===== src/rtl/cpu_defs_pkg.sv =====
// Shared CPU definitions: loader defaults, loader state encodings and opcode constants.
package cpu_defs_pkg;

    localparam int unsigned DEPTH_DEF  = 16;
    localparam int unsigned ADDR_W_DEF = 4;
    localparam logic [7:0]  SYNC_DEF   = 8'hA5;
    localparam int unsigned LEN_W      = 5;
    localparam int unsigned DATA_W     = 8;

    typedef enum logic [2:0] {
        S_SYNC   = 3'd0,
        S_LEN    = 3'd1,
        S_DATA   = 3'd2,
        S_SUM    = 3'd3,
        S_COMMIT = 3'd4,
        S_RUN    = 3'd5,
        S_ERR    = 3'd6
    } state_t;

    localparam logic [3:0] OP_NOP = 4'b0000;
    localparam logic [3:0] OP_LDA = 4'b0001;
    localparam logic [3:0] OP_OUT = 4'b1110;
    localparam logic [3:0] OP_HLT = 4'b1111;

endpackage


===== src/rtl/prog_loader_prog_ram.sv =====
// Program store: DEPTH x 8 array, synchronous write, registered read.
// Ports: i_clk/i_rst clock and async active-low reset (read register only),
//        i_we/i_waddr/i_wdata write port, i_re/i_raddr read request,
//        o_rdata read data one cycle after request, 0 when not requested.
module prog_loader_prog_ram
    import cpu_defs_pkg::*;
#(
    parameter int unsigned DEPTH  = DEPTH_DEF,
    parameter int unsigned ADDR_W = ADDR_W_DEF
) (
    input  logic              i_clk,
    input  logic              i_rst,
    input  logic              i_we,
    input  logic [ADDR_W-1:0] i_waddr,
    input  logic [7:0]        i_wdata,
    input  logic              i_re,
    input  logic [ADDR_W-1:0] i_raddr,
    output logic [7:0]        o_rdata
);

    logic [7:0] mem [DEPTH];
    logic [7:0] rdata_q;
    logic [7:0] rdata_d;

    // Array is deliberately left unreset.
    always_ff @(posedge i_clk) begin
        if (i_we) begin
            mem[i_waddr] <= i_wdata;
        end
    end

    always_comb begin
        rdata_d = 8'h00;
        if (i_re) begin
            rdata_d = mem[i_raddr];
        end
    end

    always_ff @(posedge i_clk or negedge i_rst) begin
        if (!i_rst) begin
            rdata_q <= 8'h00;
        end else begin
            rdata_q <= rdata_d;
        end
    end

    assign o_rdata = rdata_q;

endmodule


===== src/rtl/prog_loader.sv =====
// Program loader: receives a SYNC/LEN/DATA/SUM frame over valid/ready, writes
// the program store, holds the CPU in reset until a frame verifies, and serves
// the CPU fetch port with out-of-program addresses reading as 0x00.
// Ports: i_clk, i_rst (async active-low); i_valid/i_data/o_ready byte stream;
//        i_cpu_addr/i_cpu_en/o_cpu_data fetch port; o_cpu_rst_n CPU reset;
//        o_busy frame in progress; o_err last frame rejected; o_len program length.
module prog_loader
    import cpu_defs_pkg::*;
#(
    parameter int unsigned DEPTH  = DEPTH_DEF,
    parameter int unsigned ADDR_W = ADDR_W_DEF,
    parameter logic [7:0]  SYNC   = SYNC_DEF
) (
    input  logic              i_clk,
    input  logic              i_rst,
    input  logic              i_valid,
    input  logic [7:0]        i_data,
    output logic              o_ready,
    input  logic [ADDR_W-1:0] i_cpu_addr,
    input  logic              i_cpu_en,
    output logic [7:0]        o_cpu_data,
    output logic              o_cpu_rst_n,
    output logic              o_busy,
    output logic              o_err,
    output logic [4:0]        o_len
);

    state_t             state_q, state_d;
    logic [LEN_W-1:0]   len_q, len_d;
    logic [LEN_W-1:0]   cnt_q, cnt_d;
    logic [7:0]         sum_q, sum_d;
    logic [LEN_W-1:0]   len_out_q, len_out_d;
    logic               err_q, err_d;
    logic               ready_q, ready_d;
    logic               busy_q, busy_d;
    logic               cpu_rst_n_q, cpu_rst_n_d;

    logic               accept_c;
    logic               we_c;
    logic [ADDR_W-1:0]  waddr_c;
    logic               re_c;

    assign accept_c = i_valid & ready_q;
    assign waddr_c  = cnt_q[ADDR_W-1:0];

    // Next-state and registered-output logic.
    always_comb begin
        state_d     = state_q;
        len_d       = len_q;
        cnt_d       = cnt_q;
        sum_d       = sum_q;
        len_out_d   = len_out_q;
        err_d       = err_q;
        we_c        = 1'b0;

        case (state_q)
            S_SYNC: begin
                if (accept_c && i_data == SYNC) begin
                    state_d = S_LEN;
                end
            end
            S_LEN: begin
                if (accept_c) begin
                    if (i_data == 8'h00 || i_data > 8'(DEPTH)) begin
                        state_d = S_ERR;
                    end else begin
                        len_d   = LEN_W'(i_data);
                        cnt_d   = '0;
                        sum_d   = 8'h00;
                        state_d = S_DATA;
                    end
                end
            end
            S_DATA: begin
                if (accept_c) begin
                    we_c  = 1'b1;
                    sum_d = sum_q + i_data;
                    cnt_d = cnt_q + LEN_W'(1);
                    if (cnt_d == len_q) begin
                        state_d = S_SUM;
                    end
                end
            end
            S_SUM: begin
                if (accept_c) begin
                    state_d = (i_data == sum_q) ? S_COMMIT : S_ERR;
                end
            end
            S_COMMIT: begin
                state_d   = S_RUN;
                len_out_d = len_q;
                err_d     = 1'b0;
            end
            S_RUN, S_ERR: begin
                if (accept_c && i_data == SYNC) begin
                    state_d = S_LEN;
                end
            end
            default: begin
                state_d = S_SYNC;
            end
        endcase

        // Starting a new frame hides the old program; a rejection masks partial contents.
        if (state_d == S_LEN) begin
            len_out_d = '0;
        end
        if (state_d == S_ERR) begin
            err_d     = 1'b1;
            len_out_d = '0;
        end

        ready_d     = (state_d != S_COMMIT);
        busy_d      = (state_d == S_LEN) || (state_d == S_DATA) ||
                      (state_d == S_SUM) || (state_d == S_COMMIT);
        // Lags the state by one cycle so the CPU reset falls the cycle after a leaving SYNC.
        cpu_rst_n_d = (state_q == S_RUN);
    end

    always_ff @(posedge i_clk or negedge i_rst) begin
        if (!i_rst) begin
            state_q     <= S_SYNC;
            len_q       <= '0;
            cnt_q       <= '0;
            sum_q       <= 8'h00;
            len_out_q   <= '0;
            err_q       <= 1'b0;
            ready_q     <= 1'b1;
            busy_q      <= 1'b0;
            cpu_rst_n_q <= 1'b0;
        end else begin
            state_q     <= state_d;
            len_q       <= len_d;
            cnt_q       <= cnt_d;
            sum_q       <= sum_d;
            len_out_q   <= len_out_d;
            err_q       <= err_d;
            ready_q     <= ready_d;
            busy_q      <= busy_d;
            cpu_rst_n_q <= cpu_rst_n_d;
        end
    end

    // Fetch: mask past the committed length and on a same-cycle write collision.
    assign re_c = i_cpu_en && (LEN_W'(i_cpu_addr) < len_out_q) &&
                  !(we_c && (waddr_c == i_cpu_addr));

    prog_loader_prog_ram #(
        .DEPTH  (DEPTH),
        .ADDR_W (ADDR_W)
    ) u_ram (
        .i_clk   (i_clk),
        .i_rst   (i_rst),
        .i_we    (we_c),
        .i_waddr (waddr_c),
        .i_wdata (i_data),
        .i_re    (re_c),
        .i_raddr (i_cpu_addr),
        .o_rdata (o_cpu_data)
    );

    assign o_ready     = ready_q;
    assign o_busy      = busy_q;
    assign o_err       = err_q;
    assign o_len       = len_out_q;
    assign o_cpu_rst_n = cpu_rst_n_q;

endmodule


===== config.mk =====
export PLATFORM = asap7
export DESIGN_NAME = prog_loader
export DESIGN_NICKNAME = d
export VERILOG_FILES = /design/src/rtl/cpu_defs_pkg.sv /design/src/rtl/prog_loader_prog_ram.sv /design/src/rtl/prog_loader.sv
export SDC_FILE = /design/constraint.sdc
export NUM_CORES = 1
export LEC_CHECK = 0
export BUFFER_PORTS_ARGS = -buffer_cell BUFx2_ASAP7_75t_R
export CELL_PAD_IN_SITES_DETAIL_PLACEMENT = 0
export CELL_PAD_IN_SITES_GLOBAL_PLACEMENT = 1
export CORE_AREA = 1.2 1.2 16.9 17.1
export CORNER = BC
export DETAILED_ROUTE_END_ITERATION = 8
export DIE_AREA = 0 0 18.1 18.3
export GPL_TIMING_DRIVEN = 0
export PLACE_DENSITY_LB_ADDON = 0.3
export SYNTH_ARGS = -nofsm -noshare
export SYNTH_HDL_FRONTEND = slang
export SYNTH_SLANG_ARGS = --single-unit

===== constraint.sdc =====
# times in ps, capacitances in fF
create_clock -name i_clk -period 440 [get_ports i_clk]
set_input_delay 88 -clock i_clk [delete_from_list [all_inputs] [get_ports i_clk]]
set_output_delay 88 -clock i_clk [all_outputs]
set_load 2 [all_outputs]

Yosys cells after proc, flatten, opt, wreduce, memory -nomap -nowiden
Memories as Yosys holds them, arrays and structs flattened.
Cells that the tools add are included.
{ "word_totals": {"mem_count": 1, "regBits": 38, "mem_bits_rw": 128, "output_inout_bits": 17} }
{ "classes": {"reduce_logical": 17, "order_cmp": 2, "add_sub_neg": 2, "bitwise_logic": 2, "n_eq_ne": 19, "n_mux": 26} }
{ "mem_list": {"columns": ["name", "words", "width", "rd", "rd_clocked_by_memory_dff", "write_ports", "line", "source"], "rows": [
  ["u_ram.mem", 16, 8, 1, 0, 1, "prog_loader_prog_ram.sv:21", "logic [7:0] mem [DEPTH];"]
]} }
{ "ops": {"columns": ["op", "count"], "rows": [
  ["2-to-1 mux 8 bit", 4],
  ["2-to-1 mux 5 bit", 6],
  ["2-to-1 mux 3 bit", 6],
  ["case mux 8 bit (2 select lines)", 1],
  ["== test 3 bit (second input constant)", 5],
  ["case mux 3 bit (5 select lines)", 1],
  ["== test 3 x 2 -> 1 bit (second input constant)", 4],
  ["case mux 5 bit (2 select lines)", 1],
  ["adder 8 bit", 1],
  ["== test 8 bit", 1],
  ["== test 8 bit (second input constant)", 1],
  ["> comparator 8 x 5 -> 1 bit (second input constant)", 1],
  ["logical NOT 8 bit", 1],
  ["== test 3 x 1 -> 1 bit (second input constant)", 2],
  ["2-to-1 mux 1 bit", 6],
  ["inequality test 2 bit (second input constant)", 3],
  ["adder 5 x 1 -> 5 bit (second input constant)", 1],
  ["== test 5 bit", 1],
  ["< comparator 4 x 5 -> 1 bit", 1],
  ["== test 4 bit", 1],
  ["logical AND 1 bit", 4],
  ["logical OR 1 bit", 4],
  ["AND reduction 4 bit", 1],
  ["nonzero test 2 bit", 2],
  ["9 further kinds", 9]
]} }

Depth between registers and ports, before layout
Gate-level depths: netlist of run 1.
{ "logic_depth": {"depth_word": 9, "ltp_mapped": 10, "ltp_nobuf": 10} }

Hierarchy
A second synthesis of run 1 with hierarchy kept.
{ "unflattened": {"cells_unflattened": 865, "area_unflattened_um2": 117.850} }
{ "by_module_without_submodules": {"columns": ["mod", "cells_per_inst", "instances", "seq_area_each_um2", "area_each_um2"], "rows": [
  ["prog_loader_prog_ram", 658, 1, 40.357, 88.399],
  ["prog_loader", 207, 1, 11.372, 29.452]
]} }

Worst setup path before layout of run 1
No wires, ideal clock.
{ "synth_timing": {"path_kind": "input-to-reg", "from": "input i_data[0]", "to": "register len_q[1]", "arrival_time_ps": 262.7, "setup_slack_ps": 162.7, "path_stages": 8, "t_required_ps": 425.3, "path_cell_list": "BUFx6f -> OR4x1 -> XNOR2x1 -> OR4x1 -> OR5x2 -> BUFx3 -> NAND2x1 -> OA21x2"} }
{ "synth_between": {"elab_chain_cells": 4, "word_cells_on_any_way": 5, "cone_classes": "order compare: 1; bitwise: 1; reduce/logical: 3"} }
{ "synth_lines": {"columns": ["item", "line", "source"], "rows": [
  ["from (decl)", "prog_loader.sv:17", "input logic [7:0] i_data,"],
  ["> comparator 8 x 5 -> 1 bit or logical NOT 8 bit (tied branches)", "prog_loader.sv:64", "if (i_data == 8'h00 || i_data > 8'(DEPTH)) begin"],
  ["logical OR 1 bit *", "prog_loader.sv:64", null],
  ["inverter 1 bit (no line) *", null, null],
  ["AND reduction 3 bit (no line) *", null, null],
  ["to (signal assigned)", "prog_loader.sv:133", "len_q <= len_d;"],
  ["to (decl)", "prog_loader.sv:29", "logic [LEN_W-1:0] len_q, len_d;"]
]} }
Every way passes the cells marked *; elsewhere a longest branch is shown, timed or not.
A chain may end at the register's enable or synchronous reset.

Worst setup path in the final report of run 1
{ "layout_timing": {"from": "register state_q[0]", "to": "memory u_ram.mem[14][6]"} }
{ "layout_between": {"elab_chain_cells": 4} }
{ "layout_lines": {"columns": ["item", "line", "source"], "rows": [
  ["from (decl)", "prog_loader.sv:28", "state_t state_q, state_d;"],
  ["from (signal assigned)", "prog_loader.sv:132", "state_q <= state_d;"],
  ["== test 3 x 2 -> 1 bit", "prog_loader.sv:56", "case (state_q)"],
  ["2-to-1 mux 1 bit", "prog_loader.sv:56", null],
  ["2-to-1 mux 1 bit", "prog_loader_prog_ram.sv:27", "if (i_we) begin"],
  ["2-to-1 mux 1 bit (implied by the code)", "prog_loader_prog_ram.sv:28", "mem[i_waddr] <= i_wdata;"],
  ["to (decl)", "prog_loader_prog_ram.sv:21", null]
]} }
No other way between the ends.

==> impl_results.html, run 1 <==
<table>
<tr><th>Metric</th><th>Value</th></tr>
<tr><th colspan="2">Pwr</th></tr>
<tr><td>Worst IR Drop VDD</td><td>5.03 mV</td></tr>
<tr><td>Leak Pwr</td><td>roughly 86 nW</td></tr>
<tr><td>PD cells</td><td>20100 nW/um^2</td></tr>
<tr><td>Total power after layout</td><td>approximately 2.8 mW</td></tr>
<tr><th colspan="2">Worst setup path</th></tr>
<tr><td>Worst stage delay on the critical path</td><td>just under 60 ps</td></tr>
<tr><td>Endpoint arrival time on the critical path</td><td>between 300 and 400 ps</td></tr>
<tr><td>Worst path slowest cell</td><td>DFFASRHQNx1</td></tr>
<tr><td>Class of the most critical setup path</td><td>flip-flop to flip-flop</td></tr>
<tr><td>Crit end category</td><td>flip-flop</td></tr>
<tr><td>Worst Reg-to-Reg Cells</td><td>8</td></tr>
<tr><td>Cell breakdown of the critical path</td><td>INVx1 -&gt; OR4x1 -&gt; BUFx2 -&gt; OR5x1 -&gt; BUFx3 -&gt; BUFx2 -&gt; NAND2x1 -&gt; OA21x2</td></tr>
<tr><td>Crit path depth</td><td>8</td></tr>
<tr><td>Critical path buffers and inverters</td><td>4</td></tr>
<tr><td>Critical Path Fanout Max</td><td>10</td></tr>
<tr><td>Sort of element at the start of the critical path</td><td>flip-flop</td></tr>
<tr><td>CP top delay family</td><td>buffers and inverters</td></tr>
<tr><td>Most frequent cell on the critical path</td><td>BUFx2</td></tr>
<tr><td>Required time reported for the critical path endpoint</td><td>between 400 and 500 ps</td></tr>
<tr><td>R2R Setup Slk</td><td>166 ps</td></tr>
<tr><th colspan="2">Synth</th></tr>
<tr><td>Dominant cells by area after synthesis</td><td>DFFHQNx1, DFFASRHQNx1, NAND2x1, OA21x2, OA211x2</td></tr>
<tr><td>Mean post-synth cell area</td><td>between 0.1 and 0.15 um^2</td></tr>
<tr><td>Count of warnings emitted by yosys</td><td>1</td></tr>
<tr><td>Main synth FF type</td><td>DFFHQNx1</td></tr>
<tr><td>Area of the mapped netlist</td><td>125 um^2</td></tr>
<tr><td>Proportion of register bits with asynchronous set or reset after synthesis</td><td>22.9%</td></tr>
<tr><td>Largest area contributor in the netlist</td><td>DFFHQNx1</td></tr>
<tr><td>Seq/Total Area, Yosys</td><td>just over 40%</td></tr>
<tr><td>Post-synthesis sequential element count</td><td>between 150 and 200</td></tr>
<tr><td>Gate count after technology mapping</td><td>~1000</td></tr>
<tr><td>Share of Yosys cell area claimed by the top area cell type</td><td>roughly 30%</td></tr>
<tr><td>Post-synth cell types</td><td>39</td></tr>
<tr><th colspan="2">CTS</th></tr>
<tr><td>CTS Hold Buffers Added</td><td>0</td></tr>
<tr><td>H-tree levels</td><td>4</td></tr>
<tr><td>Number of cells upsized or downsized after cts</td><td>0</td></tr>
<tr><td>Clock tree from TritonCTS</td><td>built</td></tr>
<tr><td>Deepest clock path buffer count</td><td>2</td></tr>
<tr><td>Inserted Clock Buffers</td><td>17</td></tr>
<tr><td>Clk pin slew, worst setup/hold paths</td><td>between 15 and 20 ps</td></tr>
<tr><td>Clock latency of the later-clocked register in the worst-skew pair</td><td>64 ps</td></tr>
<tr><td>Root buf cell</td><td>BUFx4</td></tr>
<tr><td>Number of setup buffers added after CTS</td><td>0</td></tr>
<tr><td>Number of sinks driven by the clock tree</td><td>around 170</td></tr>
<tr><th colspan="2">STA</th></tr>
<tr><td>Final-layout setup total negative slack</td><td>0 ps</td></tr>
<tr><td>Min cycle time layout</td><td>274 ps</td></tr>
<tr><td>Peak Freq</td><td>about 3.6 GHz</td></tr>
<tr><td>Number of endpoints with negative hold slack in the final report</td><td>0</td></tr>
<tr><td>Max Clock Skew</td><td>between 5 and 6 ps</td></tr>
<tr><td>Count of pins over their slew limit</td><td>0</td></tr>
<tr><td>Final count of negative-setup-slack endpoints</td><td>0</td></tr>
<tr><td>Max-Slew Margin vs Limit</td><td>a little under three fifths</td></tr>
<tr><td>Least-Margin Pin Slew</td><td>between 100 and 150 ps</td></tr>
<tr><td>Final worst slack</td><td>about 170 ps</td></tr>
<tr><td>Share of the clock period used by the worst path</td><td>approximately 62%</td></tr>
<tr><td>Setup repair after global routing missed its margin</td><td>no</td></tr>
<tr><th colspan="2">Detailed routing</th></tr>
<tr><td>Count of routing violations after the opening detailed-route iteration</td><td>slightly above 200</td></tr>
<tr><td>Via-per-instance ratio</td><td>about 7.4</td></tr>
<tr><td>Post-DR wirelength/cell</td><td>roughly 2.4 um</td></tr>
<tr><td>Vias after detailed routing</td><td>8772</td></tr>
<tr><td>Final antenna-violating net count</td><td>0</td></tr>
<tr><td>Number of iterations in the first detailed-routing pass</td><td>4</td></tr>
<tr><td>Number of design rule violations left after detail routing</td><td>0</td></tr>
<tr><td>Final wirelength</td><td>roughly 2.9 mm</td></tr>
<tr><th colspan="2">GRT</th></tr>
<tr><td>Via count of the first global-routing pass</td><td>7715</td></tr>
<tr><td>Global router's overall resource usage</td><td>around a tenth</td></tr>
<tr><td>GR Overflow Total</td><td>0</td></tr>
<tr><td>Wire length of the first global-routing pass</td><td>roughly 4.3 mm</td></tr>
<tr><td>Pin count of the biggest net entering global routing</td><td>39</td></tr>
<tr><th colspan="2">Placed design</th></tr>
<tr><td>Post-placement cell count</td><td>1157</td></tr>
<tr><td>Number of I/O port buffers</td><td>29</td></tr>
<tr><td>Gpl congestion</td><td>roughly 0.57</td></tr>
<tr><td>Dpl hpwl</td><td>2.01 mm</td></tr>
<tr><td>Setup slack at placement</td><td>about 130 ps</td></tr>
<tr><th colspan="2">Final layout</th></tr>
<tr><td>Top library cells by usage in the layout, fill and taps aside</td><td>NAND2x1, DFFHQNx1, OA21x2, INVx1, BUFx2</td></tr>
<tr><td>Area used by multi-input combinational logic</td><td>~62 um^2</td></tr>
<tr><td>Reg area</td><td>about 52 um^2</td></tr>
<tr><td>Post-synthesis to final-layout area growth</td><td>10.9%</td></tr>
<tr><td>Most common cell after layout, fill and taps aside</td><td>NAND2x1</td></tr>
<tr><td>Filler Cell Count</td><td>~1400</td></tr>
<tr><td>Final net count</td><td>between 1000 and 1500</td></tr>
<tr><td>Final Instance Count excl. Fillers</td><td>roughly 1200</td></tr>
<tr><td>Ant. Diodes</td><td>0</td></tr>
<tr><td>Layout cell share with drive strength beyond 1</td><td>36.8%</td></tr>
<tr><th colspan="2">Floorplanning</th></tr>
<tr><td>Floorplan Core Area</td><td>between 200 and 250 um^2</td></tr>
<tr><td>Boundary pin count</td><td>33</td></tr>
<tr><td>Chip Height</td><td>18.3 um</td></tr>
<tr><td>Die Span X</td><td>around 18 um</td></tr>
<tr><td>Die ar.</td><td>between 300 and 400 um^2</td></tr>
<tr><td>Number of rows in the core area</td><td>58</td></tr>
<tr><td>Initial standard-cell utilization of the core</td><td>between 50% and 60%</td></tr>
<tr><th colspan="2">Job</th></tr>
<tr><td>Max cap viols</td><td>0</td></tr>
<tr><th colspan="2">Status</th></tr>
<tr><td>Outcome</td><td>finished clean</td></tr>
<tr><th colspan="2">Min path</th></tr>
<tr><td>HP Class</td><td>input pin to asynchronous set/reset pin</td></tr>
</table>
worst register-to-register path, delay by kind of cell, from the launching register on:
family,cells,stage delay [ps]
AOI/OAI and AO/OA,1,16
buffers and inverters,4,100
DFF,1,59
and+or+nand+nor,3,89
worst paths after layout:
check | from | to
max | state_q[0]$_DFF_PN0_ | u_ram.mem[14][6]$_DFFE_PP_
min | i_rst | state_q[1]$_DFF_PN0_
max reg2reg | state_q[0]$_DFF_PN0_ | u_ram.mem[14][6]$_DFFE_PP_
min reg2reg | u_ram.mem[12][5]$_DFFE_PP_ | u_ram.mem[12][5]$_DFFE_PP_
max in group asynchronous | i_rst | o_ready$_DFF_PN1_
min in group i_clk | u_ram.mem[12][5]$_DFFE_PP_ | u_ram.mem[12][5]$_DFFE_PP_
logic make-up (layout without fill, tap and decap cells):
family | Yosys count | after routing | synth area share [%]
DFF | 166 | 166 | 41.3
and+or+nand+nor | 297 | 297 | 21.3
AOI/OAI and AO/OA | 284 | 284 | 24.0
other | 1 | 38 | 0.0349
adders and majority gates | 8 | 8 | 1.01
xor gates and xnor gates | 26 | 26 | 3.38
buffers and inverters | 193 | 254 | 8.96
stage by stage:
stage,util (%),hold slack [ps],cell area (um^2)
final,56.8,42.0,139
after global routing,56.8,44.7,139
after CTS,56.8,45.4,139
after detailed placement,54.1,44.8,132
after global placement,54.1,45.0,132
after floorplan,-,43.9,127
cell type report:
type                    instances  share of cell area (%)
well taps                     116                    2.44
clock inverters                 8                   0.736
flip-flops and latches        166                    37.3
clock buffers                  24                    3.93
repair buffers                 29                    1.52
plain buffers                  82                    4.55
tie cells                      38                    1.20
inverters                     111                    3.53
multi-input cells             615                    44.8
synthesized netlist by cell type, drive strengths merged (7+ instances only):
library cell	number
INV	111
AND2	17
NAND2	154
DFFHQN	128
AO21	71
BUF	82
OR4	10
OR3	40
DFFASRHQN	38
OA211	68
OA21	123
NOR2	30
XNOR2	22
AND3	28
OR5	7
flip-flops by register name, indices dropped and copies added, names as in the netlist:
register and cells:
o_ready 1, u_ram.mem 128, cnt_q 5, o_len 5, len_q 5, o_err 1
u_ram.o_rdata 8, sum_q 8, state_q 3, o_cpu_rst_n 1, o_busy 1
power breakdown:
group | internal (mW) | leakage (nW) | switching (mW)
clock network | 0.367 | 5.95 | 0.244
registers | 0.957 | 22.1 | 0.168
logic | 0.598 | 57.9 | 0.459
total | 1.92 | 85.9 | 0.870
layer usage:
layer | global-route usage (%) | share of wire [%] | up-vias | routed length (um)
M7 | 0 | 0 | - | 0
M6 | 0 | 0 | 0 | 0
M5 | 1.54 | 1.1 | 0 | 32
M4 | 2.21 | 8.1 | 38 | 232
M3 | 21.0 | 50 | 450 | 1430
M2 | 25.7 | 41 | 4928 | 1160
M1 | - | - | 3356 | -
(Power assumes the default switching activity.)
==> inputs of run 2 (changes only) <==
--- a/config.mk
+++ b/config.mk
@@ -5,13 +5,14 @@
 export SDC_FILE = /design/constraint.sdc
 export NUM_CORES = 1
 export LEC_CHECK = 0
+export ABC_AREA = 1
 export BUFFER_PORTS_ARGS = -buffer_cell BUFx2_ASAP7_75t_R
 export CELL_PAD_IN_SITES_DETAIL_PLACEMENT = 0
 export CELL_PAD_IN_SITES_GLOBAL_PLACEMENT = 1
-export CORE_AREA = 1.2 1.2 16.9 17.1
+export CORE_AREA = 1.2 1.2 17 17.2
 export CORNER = BC
 export DETAILED_ROUTE_END_ITERATION = 8
-export DIE_AREA = 0 0 18.1 18.3
+export DIE_AREA = 0 0 18.2 18.4
 export GPL_TIMING_DRIVEN = 0
 export PLACE_DENSITY_LB_ADDON = 0.3
 export SYNTH_ARGS = -nofsm -noshare
==> constraint.sdc (replaced) <==
# times in ps, capacitances in fF
create_clock -name i_clk -period 285 [get_ports i_clk]
set_input_delay 57 -clock i_clk [delete_from_list [all_inputs] [get_ports i_clk]]
set_output_delay 57 -clock i_clk [all_outputs]
set_load 2 [all_outputs]
==> run 2 against run 1 <==
Sequential power increased by 12%. Total power rose by 12%. Maximum frequency rose by 11%. Critical path depth is 2 higher.
==> impl_results.html, run 2 <==
<table>
<tr><th>Metric</th><th>Value</th></tr>
<tr><th colspan="2">Status</th></tr>
<tr><td>Outcome</td><td>finished clean</td></tr>
<tr><th colspan="2">Final layout</th></tr>
<tr><td>Top library cells by usage in the layout, fill and taps aside</td><td>AO21x1, NAND2x1, DFFHQNx1, OA21x2, BUFx2</td></tr>
<tr><td>Design Area, Final</td><td>135 um^2 (-2.6%)</td></tr>
<tr><td>Flip-flop count of the largest register after layout</td><td>128 (unchanged)</td></tr>
<tr><td>Filler Cell Count</td><td>1314 (-3.9%)</td></tr>
<tr><td>Post-synthesis to final-layout area growth</td><td>10.9% (about the same)</td></tr>
<tr><td>Ant. Diodes</td><td>0 (unchanged)</td></tr>
<tr><td>Final net count</td><td>1026 (-4.9%)</td></tr>
<tr><td>Largest Register</td><td>u_ram.mem</td></tr>
<tr><td>Most common cell after layout, fill and taps aside</td><td>AO21x1</td></tr>
<tr><td>Layout cell share with drive strength beyond 1</td><td>30.6% (-6.2 points)</td></tr>
<tr><th colspan="2">Synth</th></tr>
<tr><td>Count of warnings emitted by yosys</td><td>1 (unchanged)</td></tr>
<tr><td>Mean post-synth cell area</td><td>0.132 um^2 (+2.9%)</td></tr>
<tr><td>Dominant cells by area after synthesis</td><td>DFFHQNx1, AO21x1, DFFASRHQNx1, NAND2x1, OA21x2</td></tr>
<tr><td>Commonest cells in the synthesized netlist</td><td>AO21x1, NAND2x1, DFFHQNx1, OA21x2, INVx1</td></tr>
<tr><td>Largest area contributor in the netlist</td><td>DFFHQNx1</td></tr>
<tr><td>Gate count after technology mapping</td><td>922 (-5.4%)</td></tr>
<tr><td>Seq/Total Area, Yosys</td><td>42.5% (+1.1 points)</td></tr>
<tr><td>Area of the mapped netlist</td><td>122 um^2 (-2.7%)</td></tr>
<tr><td>Share of Yosys cell area claimed by the top area cell type</td><td>30.6% (+0.82 points)</td></tr>
<tr><td>Proportion of register bits with asynchronous set or reset after synthesis</td><td>22.9% (unchanged)</td></tr>
<tr><td>Main synth FF type</td><td>DFFHQNx1</td></tr>
<tr><td>Post-synth cell types</td><td>37 (-5.1%)</td></tr>
<tr><td>Cell with the most instances after synthesis</td><td>AO21x1</td></tr>
<tr><td>Post-synthesis sequential element count</td><td>166 (unchanged)</td></tr>
<tr><th colspan="2">GRT</th></tr>
<tr><td>Via count of the first global-routing pass</td><td>7337 (-4.9%)</td></tr>
<tr><td>Pin count of the biggest net entering global routing</td><td>39 (unchanged)</td></tr>
<tr><td>Wire length of the first global-routing pass</td><td>3.99 mm (-6.6%)</td></tr>
<tr><td>GR Overflow Total</td><td>0 (unchanged)</td></tr>
<tr><td>Global router's overall resource usage</td><td>9.65% (-0.71 points)</td></tr>
<tr><th colspan="2">Detailed routing</th></tr>
<tr><td>Final wirelength</td><td>2.65 mm (-7.2%)</td></tr>
<tr><td>Count of routing violations after the opening detailed-route iteration</td><td>132 (-36%)</td></tr>
<tr><td>Post-DR wirelength/cell</td><td>2.33 um (-2.9%)</td></tr>
<tr><td>Number of design rule violations left after detail routing</td><td>0 (unchanged)</td></tr>
<tr><td>Vias after detailed routing</td><td>8172 (-6.8%)</td></tr>
<tr><td>Via-per-instance ratio</td><td>7.19 (-2.5%)</td></tr>
<tr><td>Final antenna-violating net count</td><td>0 (unchanged)</td></tr>
<tr><td>Number of iterations in the first detailed-routing pass</td><td>3 (-1)</td></tr>
<tr><th colspan="2">STA</th></tr>
<tr><td>Min cycle time layout</td><td>247 ps (-27.5 ps)</td></tr>
<tr><td>Final-layout setup total negative slack</td><td>0 ps (unchanged)</td></tr>
<tr><td>Share of the clock period used by the worst path</td><td>86.7% (+24 points)</td></tr>
<tr><td>Number of endpoints with negative hold slack in the final report</td><td>0 (unchanged)</td></tr>
<tr><td>Setup repair after global routing missed its margin</td><td>no</td></tr>
<tr><td>Count of pins over their slew limit</td><td>0 (unchanged)</td></tr>
<tr><td>Max-Slew Margin vs Limit</td><td>60.0% (+2.4 points)</td></tr>
<tr><td>Least-Margin Pin Slew</td><td>128 ps (-7.68 ps)</td></tr>
<tr><td>Worst hold slack across all endpoints</td><td>11.7 ps (-30.3 ps)</td></tr>
<tr><td>Peak Freq</td><td>4.05 GHz (+11%)</td></tr>
<tr><td>Max Clock Skew</td><td>5.88 ps (+0.247 ps)</td></tr>
<tr><td>Final count of negative-setup-slack endpoints</td><td>0 (unchanged)</td></tr>
<tr><th colspan="2">Worst setup path</th></tr>
<tr><td>Cell breakdown of the critical path</td><td>INVx2 -&gt; NAND2x2 -&gt; NOR2x2 -&gt; NAND2x2 -&gt; INVx4 -&gt; AND3x2 -&gt; NAND2x2 -&gt; BUFx3 -&gt; NAND2x1 -&gt; OA21x2</td></tr>
<tr><td>Worst path slowest cell</td><td>DFFASRHQNx1</td></tr>
<tr><td>Sort of element at the start of the critical path</td><td>flip-flop</td></tr>
<tr><td>Required time reported for the critical path endpoint</td><td>340 ps (-155 ps)</td></tr>
<tr><td>Most frequent cell on the critical path</td><td>NAND2x2</td></tr>
<tr><td>Crit end category</td><td>flip-flop</td></tr>
<tr><td>Worst stage delay on the critical path</td><td>53 ps (-5 ps)</td></tr>
<tr><td>Critical Path Fanout Max</td><td>10 (unchanged)</td></tr>
<tr><td>Class of the most critical setup path</td><td>flip-flop to flip-flop</td></tr>
<tr><td>Endpoint arrival time on the critical path</td><td>302 ps (-27 ps)</td></tr>
<tr><td>Critical path buffers and inverters</td><td>3 (-1)</td></tr>
<tr><td>CP top delay family</td><td>simple AND/OR/NAND/NOR gates</td></tr>
<tr><th colspan="2">Min path</th></tr>
<tr><td>HP Class</td><td>input pin to asynchronous set/reset pin</td></tr>
<tr><th colspan="2">Placed design</th></tr>
<tr><td>Gpl congestion</td><td>0.599 (+4.8%)</td></tr>
<tr><td>Dpl hpwl</td><td>1.92 mm (-4.3%)</td></tr>
<tr><td>Post-detailed-placement cell area</td><td>129 um^2 (-2.5%)</td></tr>
<tr><td>Number of I/O port buffers</td><td>29 (unchanged)</td></tr>
<tr><th colspan="2">Floorplanning</th></tr>
<tr><td>Number of rows in the core area</td><td>58 (unchanged)</td></tr>
<tr><td>Die Span X</td><td>18.2 um (+0.55%)</td></tr>
<tr><td>Chip Height</td><td>18.4 um (+0.55%)</td></tr>
<tr><td>Boundary pin count</td><td>33 (unchanged)</td></tr>
<tr><td>Floorplan Core Area</td><td>246 um^2 (+0.69%)</td></tr>
<tr><td>Die ar.</td><td>335 um^2 (+1.1%)</td></tr>
<tr><td>Initial standard-cell utilization of the core</td><td>49.5% (-1.7 points)</td></tr>
<tr><th colspan="2">CTS</th></tr>
<tr><td>Deepest clock path buffer count</td><td>2 (unchanged)</td></tr>
<tr><td>CTS Hold Buffers Added</td><td>0 (unchanged)</td></tr>
<tr><td>Number of sinks driven by the clock tree</td><td>166 (unchanged)</td></tr>
<tr><td>Root buf cell</td><td>BUFx4</td></tr>
<tr><td>Clk pin slew, worst setup/hold paths</td><td>15 ps (about the same)</td></tr>
<tr><td>H-tree levels</td><td>4 (unchanged)</td></tr>
<tr><td>Number of setup buffers added after CTS</td><td>0 (unchanged)</td></tr>
<tr><td>Inserted Clock Buffers</td><td>17 (unchanged)</td></tr>
<tr><td>Clock latency of the later-clocked register in the worst-skew pair</td><td>64 ps (about the same)</td></tr>
<tr><td>Clock tree from TritonCTS</td><td>built</td></tr>
<tr><td>Number of cells upsized or downsized after cts</td><td>0 (unchanged)</td></tr>
<tr><th colspan="2">Pwr</th></tr>
<tr><td>PD cells</td><td>23100 nW/um^2 (+15%)</td></tr>
<tr><td>Worst IR Drop VDD</td><td>9.34 mV (+86%)</td></tr>
<tr><td>Leak Pwr</td><td>81.8 nW (-4.7%)</td></tr>
<tr><th colspan="2">Job</th></tr>
<tr><td>Max cap viols</td><td>0 (unchanged)</td></tr>
</table>
[run 2: cell types whose count changed in the layout (fill, tap and decap cells not counted), sizes merged, moves of 8 or more]
cell and delta:
XNOR2 -17, OAI21 +8, AO22 +8, AND3 -14
BUF -20, INV -49, AO21 +115, XOR2 +15
OR3 -39, OA211 -68, OA21 -10, NOR2 +26
OR4 -10
[run 2: worst paths after layout]
kind / from / end / slack (ps) / cells after the start
worst max register to register: state_q[1]$_DFF_PN0_ / u_ram.mem[0][6]$_DFFE_PP_ / 38 / 10
max in group asynchronous: i_rst / o_ready$_DFF_PN1_ / 224 / 1
worst min register to register: o_len[2]$_DFFE_PN0P_ / o_len[2]$_DFFE_PN0P_ / 38 / 1
min in group i_clk: i_data[3] / sum_q[3]$_DFFE_PN0P_ / 19 / 3
worst min-delay path: i_rst / o_cpu_rst_n$_DFF_PN0_ / 12 / 1
worst max-delay path: state_q[1]$_DFF_PN0_ / u_ram.mem[0][6]$_DFFE_PP_ / 38 / 10
[run 2: area by class of cell]
type / count / area, um^2 / area share (%)
multi-input combinational: 629 / 62.1 / 45.9
sequential: 166 / 51.7 / 38.3
buffer: 63 / 5.00 / 3.70
clock buffer: 23 / 4.61 / 3.41
tap: 116 / 3.38 / 2.50
inverter: 63 / 2.95 / 2.18
timing repair buffer: 29 / 2.11 / 1.56
tie: 38 / 1.66 / 1.23
clock inverter: 9 / 1.59 / 1.18
[run 2: metal layers]
metal	global-route usage, %	vias up	wire, um
M7	0	-	0
M6	0	0	0
M5	1.62	0	33
M4	2.80	28	254
M3	18.6	377	1240
M2	24.2	4603	1120
M1	-	3164	-
[run 2: cells by family after synthesis]
| logic type | after synthesis | synth area share (%) |
|---|---|---|
| buffers and inverters | 126 | 6.52 |
| XOR/XNOR | 24 | 3.17 |
| AO/OA/AOI/OAI | 339 | 27.0 |
| flip-flops | 166 | 42.5 |
| AND/OR/NAND/NOR | 257 | 19.6 |
| adder cells (fa/ha/maj) | 9 | 1.15 |
| other | 1 | 0.0359 |
[run 2: power by group]
group	switching [mW]	internal, mW
clock network	0.374	0.479
registers	0.127	1.12
logic	0.520	0.494
total	1.02	2.10
[run 2: per-stage QoR]
step	utilization [%]	setup slack [ps]	cells	power (mW)
2_1_floorplan	-	53.2	959	2.16
3_3_place_gp	52.4	21.7	1104	2.29
3_5_place_dp	52.4	21.9	1104	2.29
4_1_cts	54.9	43.3	1136	3.13
5_1_grt	54.9	32.9	1136	3.21
6_report	54.9	38.0	1136	3.12
==> inputs of run 3 (changes only) <==
--- a/config.mk
+++ b/config.mk
@@ -9,10 +9,10 @@
 export BUFFER_PORTS_ARGS = -buffer_cell BUFx2_ASAP7_75t_R
 export CELL_PAD_IN_SITES_DETAIL_PLACEMENT = 0
 export CELL_PAD_IN_SITES_GLOBAL_PLACEMENT = 1
-export CORE_AREA = 1.2 1.2 17 17.2
+export CORE_AREA = 1.2 1.2 17.8 16.4
 export CORNER = BC
 export DETAILED_ROUTE_END_ITERATION = 8
-export DIE_AREA = 0 0 18.2 18.4
+export DIE_AREA = 0 0 19 17.6
 export GPL_TIMING_DRIVEN = 0
 export PLACE_DENSITY_LB_ADDON = 0.3
 export SYNTH_ARGS = -nofsm -noshare
==> run 3 against run 2 <==
Total power up 3.7%. Via count up 1.7%. Hold slack worse by 0.16 ps. Sequential power about the same. Non-clock buffer count unchanged. Maximum frequency up 1.9%. Die area down 0.14%. Critical endpoint is now o_busy$_DFF_PN0_. Highest routed layer is now M6.
==> impl_results.html, run 3 (same netlist as run 2, synthesis figures left out) <==
<table>
<tr><th>Metric</th><th>Value</th></tr>
<tr><th colspan="2">Pwr</th></tr>
<tr><td>Share of power burned in the clock network</td><td>29.9% (+2.5 points)</td></tr>
<tr><td>Total power after layout</td><td>3.23 mW (+3.7%)</td></tr>
<tr><td>Switching power</td><td>1.01 mW (-1.5%)</td></tr>
<tr><td>Seq pwr share</td><td>38.7% (-1.4 points)</td></tr>
<tr><td>Part of the total power dissipated in combinational logic</td><td>31.4% (-1.1 points)</td></tr>
<tr><td>Switching Share</td><td>31.1% (-1.6 points)</td></tr>
<tr><td>Internal Power</td><td>2.23 mW (+6.2%)</td></tr>
<tr><td>PD cells</td><td>23900 nW/um^2 (+3.6%)</td></tr>
<tr><td>Worst IR Drop VDD</td><td>9.66 mV (+3.4%)</td></tr>
<tr><td>Leak Pwr</td><td>82.8 nW (+1.2%)</td></tr>
<tr><th colspan="2">STA</th></tr>
<tr><td>Max Clock Skew</td><td>4.93 ps (-0.953 ps)</td></tr>
<tr><td>Final-layout setup total negative slack</td><td>0 ps (unchanged)</td></tr>
<tr><td>Peak Freq</td><td>4.13 GHz (+1.9%)</td></tr>
<tr><td>Final worst slack</td><td>42.6 ps (+4.62 ps)</td></tr>
<tr><td>Share of the clock period used by the worst path</td><td>85.0% (-1.6 points)</td></tr>
<tr><td>Min cycle time layout</td><td>242 ps (-4.62 ps)</td></tr>
<tr><td>Count of pins over their slew limit</td><td>0 (unchanged)</td></tr>
<tr><td>Number of endpoints with negative hold slack in the final report</td><td>0 (unchanged)</td></tr>
<tr><td>Max-Slew Margin vs Limit</td><td>57.3% (-2.6 points)</td></tr>
<tr><td>Setup repair after global routing missed its margin</td><td>no</td></tr>
<tr><td>Least-Margin Pin Slew</td><td>137 ps (+8.45 ps)</td></tr>
<tr><td>Final count of negative-setup-slack endpoints</td><td>0 (unchanged)</td></tr>
<tr><th colspan="2">Placed design</th></tr>
<tr><td>Post-detailed-placement cell area</td><td>129 um^2 (-0.14%)</td></tr>
<tr><td>Dpl hpwl</td><td>1.92 mm (about the same)</td></tr>
<tr><td>Number of I/O port buffers</td><td>29 (unchanged)</td></tr>
<tr><td>Gpl congestion</td><td>0.588 (-1.7%)</td></tr>
<tr><td>Setup slack at placement</td><td>21.0 ps (-0.874 ps)</td></tr>
<tr><th colspan="2">Worst setup path</th></tr>
<tr><td>Crit end category</td><td>flip-flop</td></tr>
<tr><td>Class of the most critical setup path</td><td>flip-flop to flip-flop</td></tr>
<tr><td>Sort of element at the start of the critical path</td><td>flip-flop</td></tr>
<tr><td>Critical Path Fanout Max</td><td>6 (-4)</td></tr>
<tr><td>Worst stage delay on the critical path</td><td>62 ps (+9 ps)</td></tr>
<tr><td>Worst path slowest cell</td><td>DFFASRHQNx1</td></tr>
<tr><td>Cell breakdown of the critical path</td><td>NOR2x2 -&gt; NAND2x1 -&gt; XOR2x2 -&gt; XOR2x1 -&gt; NOR2x1 -&gt; AOI21x1 -&gt; NAND2x1 -&gt; XOR2x2</td></tr>
<tr><td>Endpoint arrival time on the critical path</td><td>292 ps (-10 ps)</td></tr>
<tr><td>Critical path buffers and inverters</td><td>0 (-3)</td></tr>
<tr><td>Required time reported for the critical path endpoint</td><td>334 ps (-5 ps)</td></tr>
<tr><td>CP top delay family</td><td>simple AND/OR/NAND/NOR gates</td></tr>
<tr><th colspan="2">Job</th></tr>
<tr><td>Max cap viols</td><td>0 (unchanged)</td></tr>
<tr><th colspan="2">Min path</th></tr>
<tr><td>HP Class</td><td>input pin to asynchronous set/reset pin</td></tr>
<tr><th colspan="2">Detailed routing</th></tr>
<tr><td>Final antenna-violating net count</td><td>0 (unchanged)</td></tr>
<tr><td>Number of design rule violations left after detail routing</td><td>0 (unchanged)</td></tr>
<tr><td>Vias after detailed routing</td><td>8309 (+1.7%)</td></tr>
<tr><td>Final wirelength</td><td>2.68 mm (+0.98%)</td></tr>
<tr><td>Number of iterations in the first detailed-routing pass</td><td>4 (+1)</td></tr>
<tr><td>Post-DR wirelength/cell</td><td>2.37 um (+1.5%)</td></tr>
<tr><td>Via-per-instance ratio</td><td>7.35 (+2.2%)</td></tr>
<tr><td>Count of routing violations after the opening detailed-route iteration</td><td>165 (+25%)</td></tr>
<tr><th colspan="2">Final layout</th></tr>
<tr><td>Design Area, Final</td><td>135 um^2 (about the same)</td></tr>
<tr><td>Ant. Diodes</td><td>0 (unchanged)</td></tr>
<tr><td>Most common cell after layout, fill and taps aside</td><td>AO21x1</td></tr>
<tr><td>Final net count</td><td>1026 (unchanged)</td></tr>
<tr><td>Top library cells by usage in the layout, fill and taps aside</td><td>AO21x1, NAND2x1, DFFHQNx1, OA21x2, BUFx2</td></tr>
<tr><td>Flip-flop count of the largest register after layout</td><td>128 (unchanged)</td></tr>
<tr><td>Largest Register</td><td>u_ram.mem</td></tr>
<tr><td>Post-synthesis to final-layout area growth</td><td>11.0% (about the same)</td></tr>
<tr><td>Layout cell share with drive strength beyond 1</td><td>30.6% (unchanged)</td></tr>
<tr><td>Utilization after layout</td><td>55.1% (+0.20 points)</td></tr>
<tr><th colspan="2">Floorplanning</th></tr>
<tr><td>Initial standard-cell utilization of the core</td><td>49.6% (+0.14 points)</td></tr>
<tr><td>Die Span X</td><td>19 um (+4.4%)</td></tr>
<tr><td>Number of rows in the core area</td><td>55 (-5.2%)</td></tr>
<tr><td>Chip Height</td><td>17.6 um (-4.3%)</td></tr>
<tr><td>Die ar.</td><td>334 um^2 (-0.14%)</td></tr>
<tr><td>Floorplan Core Area</td><td>245 um^2 (-0.28%)</td></tr>
<tr><td>Boundary pin count</td><td>33 (unchanged)</td></tr>
<tr><th colspan="2">CTS</th></tr>
<tr><td>Number of sinks driven by the clock tree</td><td>166 (unchanged)</td></tr>
<tr><td>Clock tree from TritonCTS</td><td>built</td></tr>
<tr><td>Clk pin slew, worst setup/hold paths</td><td>14 ps (about the same)</td></tr>
<tr><td>Root buf cell</td><td>BUFx4</td></tr>
<tr><td>CTS Hold Buffers Added</td><td>0 (unchanged)</td></tr>
<tr><td>Number of cells upsized or downsized after cts</td><td>0 (unchanged)</td></tr>
<tr><td>Clock latency of the later-clocked register in the worst-skew pair</td><td>65 ps (about the same)</td></tr>
<tr><td>Inserted Clock Buffers</td><td>17 (unchanged)</td></tr>
<tr><td>H-tree levels</td><td>4 (unchanged)</td></tr>
<tr><td>Number of setup buffers added after CTS</td><td>0 (unchanged)</td></tr>
<tr><td>Deepest clock path buffer count</td><td>2 (unchanged)</td></tr>
<tr><th colspan="2">GRT</th></tr>
<tr><td>Busiest metal layer after global routing</td><td>M2</td></tr>
<tr><td>Global routing usage on M4</td><td>2.27% (-0.53 points)</td></tr>
<tr><td>M3 Resource Use GR</td><td>18.8% (+0.26 points)</td></tr>
<tr><td>Pin count of the biggest net entering global routing</td><td>39 (unchanged)</td></tr>
<tr><td>Via count of the first global-routing pass</td><td>7267 (-0.95%)</td></tr>
<tr><td>Wire length of the first global-routing pass</td><td>4.03 mm (+0.85%)</td></tr>
<tr><td>GR Overflow Total</td><td>0 (unchanged)</td></tr>
<tr><td>GRT M2 Usage</td><td>25.4% (+1.2 points)</td></tr>
<tr><td>Global router's overall resource usage</td><td>9.81% (+0.17 points)</td></tr>
<tr><th colspan="2">Status</th></tr>
<tr><td>Outcome</td><td>finished clean</td></tr>
</table>
[run 3: cell count changes in the layout (fill, tap and decap cells not counted), sizes merged]
cell     delta
CKINVDC     -3
BUF         +3
[run 3: final timing paths]
| check | start | end | slack [ps] | cells after the start |
|---|---|---|---|---|
| setup / recovery | cnt_q[1]$_DFFE_PN0P_ | o_busy$_DFF_PN0_ | 43 | 8 |
| hold / removal | i_rst | o_cpu_rst_n$_DFF_PN0_ | 12 | 1 |
| setup reg to reg | cnt_q[1]$_DFFE_PN0P_ | o_busy$_DFF_PN0_ | 43 | 8 |
| hold reg to reg | o_len[1]$_DFFE_PN0P_ | o_len[1]$_DFFE_PN0P_ | 39 | 1 |
| max in group asynchronous | i_rst | o_ready$_DFF_PN1_ | 221 | 1 |
| min in group i_clk | i_data[3] | sum_q[3]$_DFFE_PN0P_ | 20 | 3 |
[run 3: worst register-to-register path: stages (launching register included)]
cell and delay, ps:
DFFASRHQNx1 62, NOR2x2 33, NAND2x1 24, XOR2x2 31, XOR2x1 17, NOR2x1 10, AOI21x1 16, NAND2x1 12
XOR2x2 25
[run 3: per-layer routing]
metal	up-vias	routed length [um]
M5	6	26
M6	0	4
M4	35	225
M7	-	0
M2	4713	1190
M3	392	1230
M1	3163	-
[run 3: power by group through the flow]
stage / Clock (mW) / Sequential [mW] / Combinational, mW
floorplan: 0 / 1.27 / 0.895
global placement: 0 / 1.28 / 1.01
detailed placement: 0 / 1.28 / 1.01
CTS: 0.972 / 1.25 / 1.02
global route: 0.993 / 1.26 / 1.06
finish: 0.967 / 1.25 / 1.01
[run 3: layout make-up]
type                            count  area (um^2)
Buffer                             63         5.00
Clock buffer                       26         5.96
Clock inverter                      6        0.510
Fill cell                        1315          110
Inverter                           63         2.95
Multi-Input combinational cell    629         62.1
Sequential cell                   166         51.7
Tap cell                          110         3.21
Tie cell                           38         1.66
Timing Repair Buffer               29         2.11
[run 3: stage by stage]
step                      cells  hold WS (ps)
final                      1130          11.5
after global routing       1130          15.6
after CTS                  1130          16.6
after detailed placement   1098          38.8
after global placement     1098          38.3
after floorplan             959          31.2
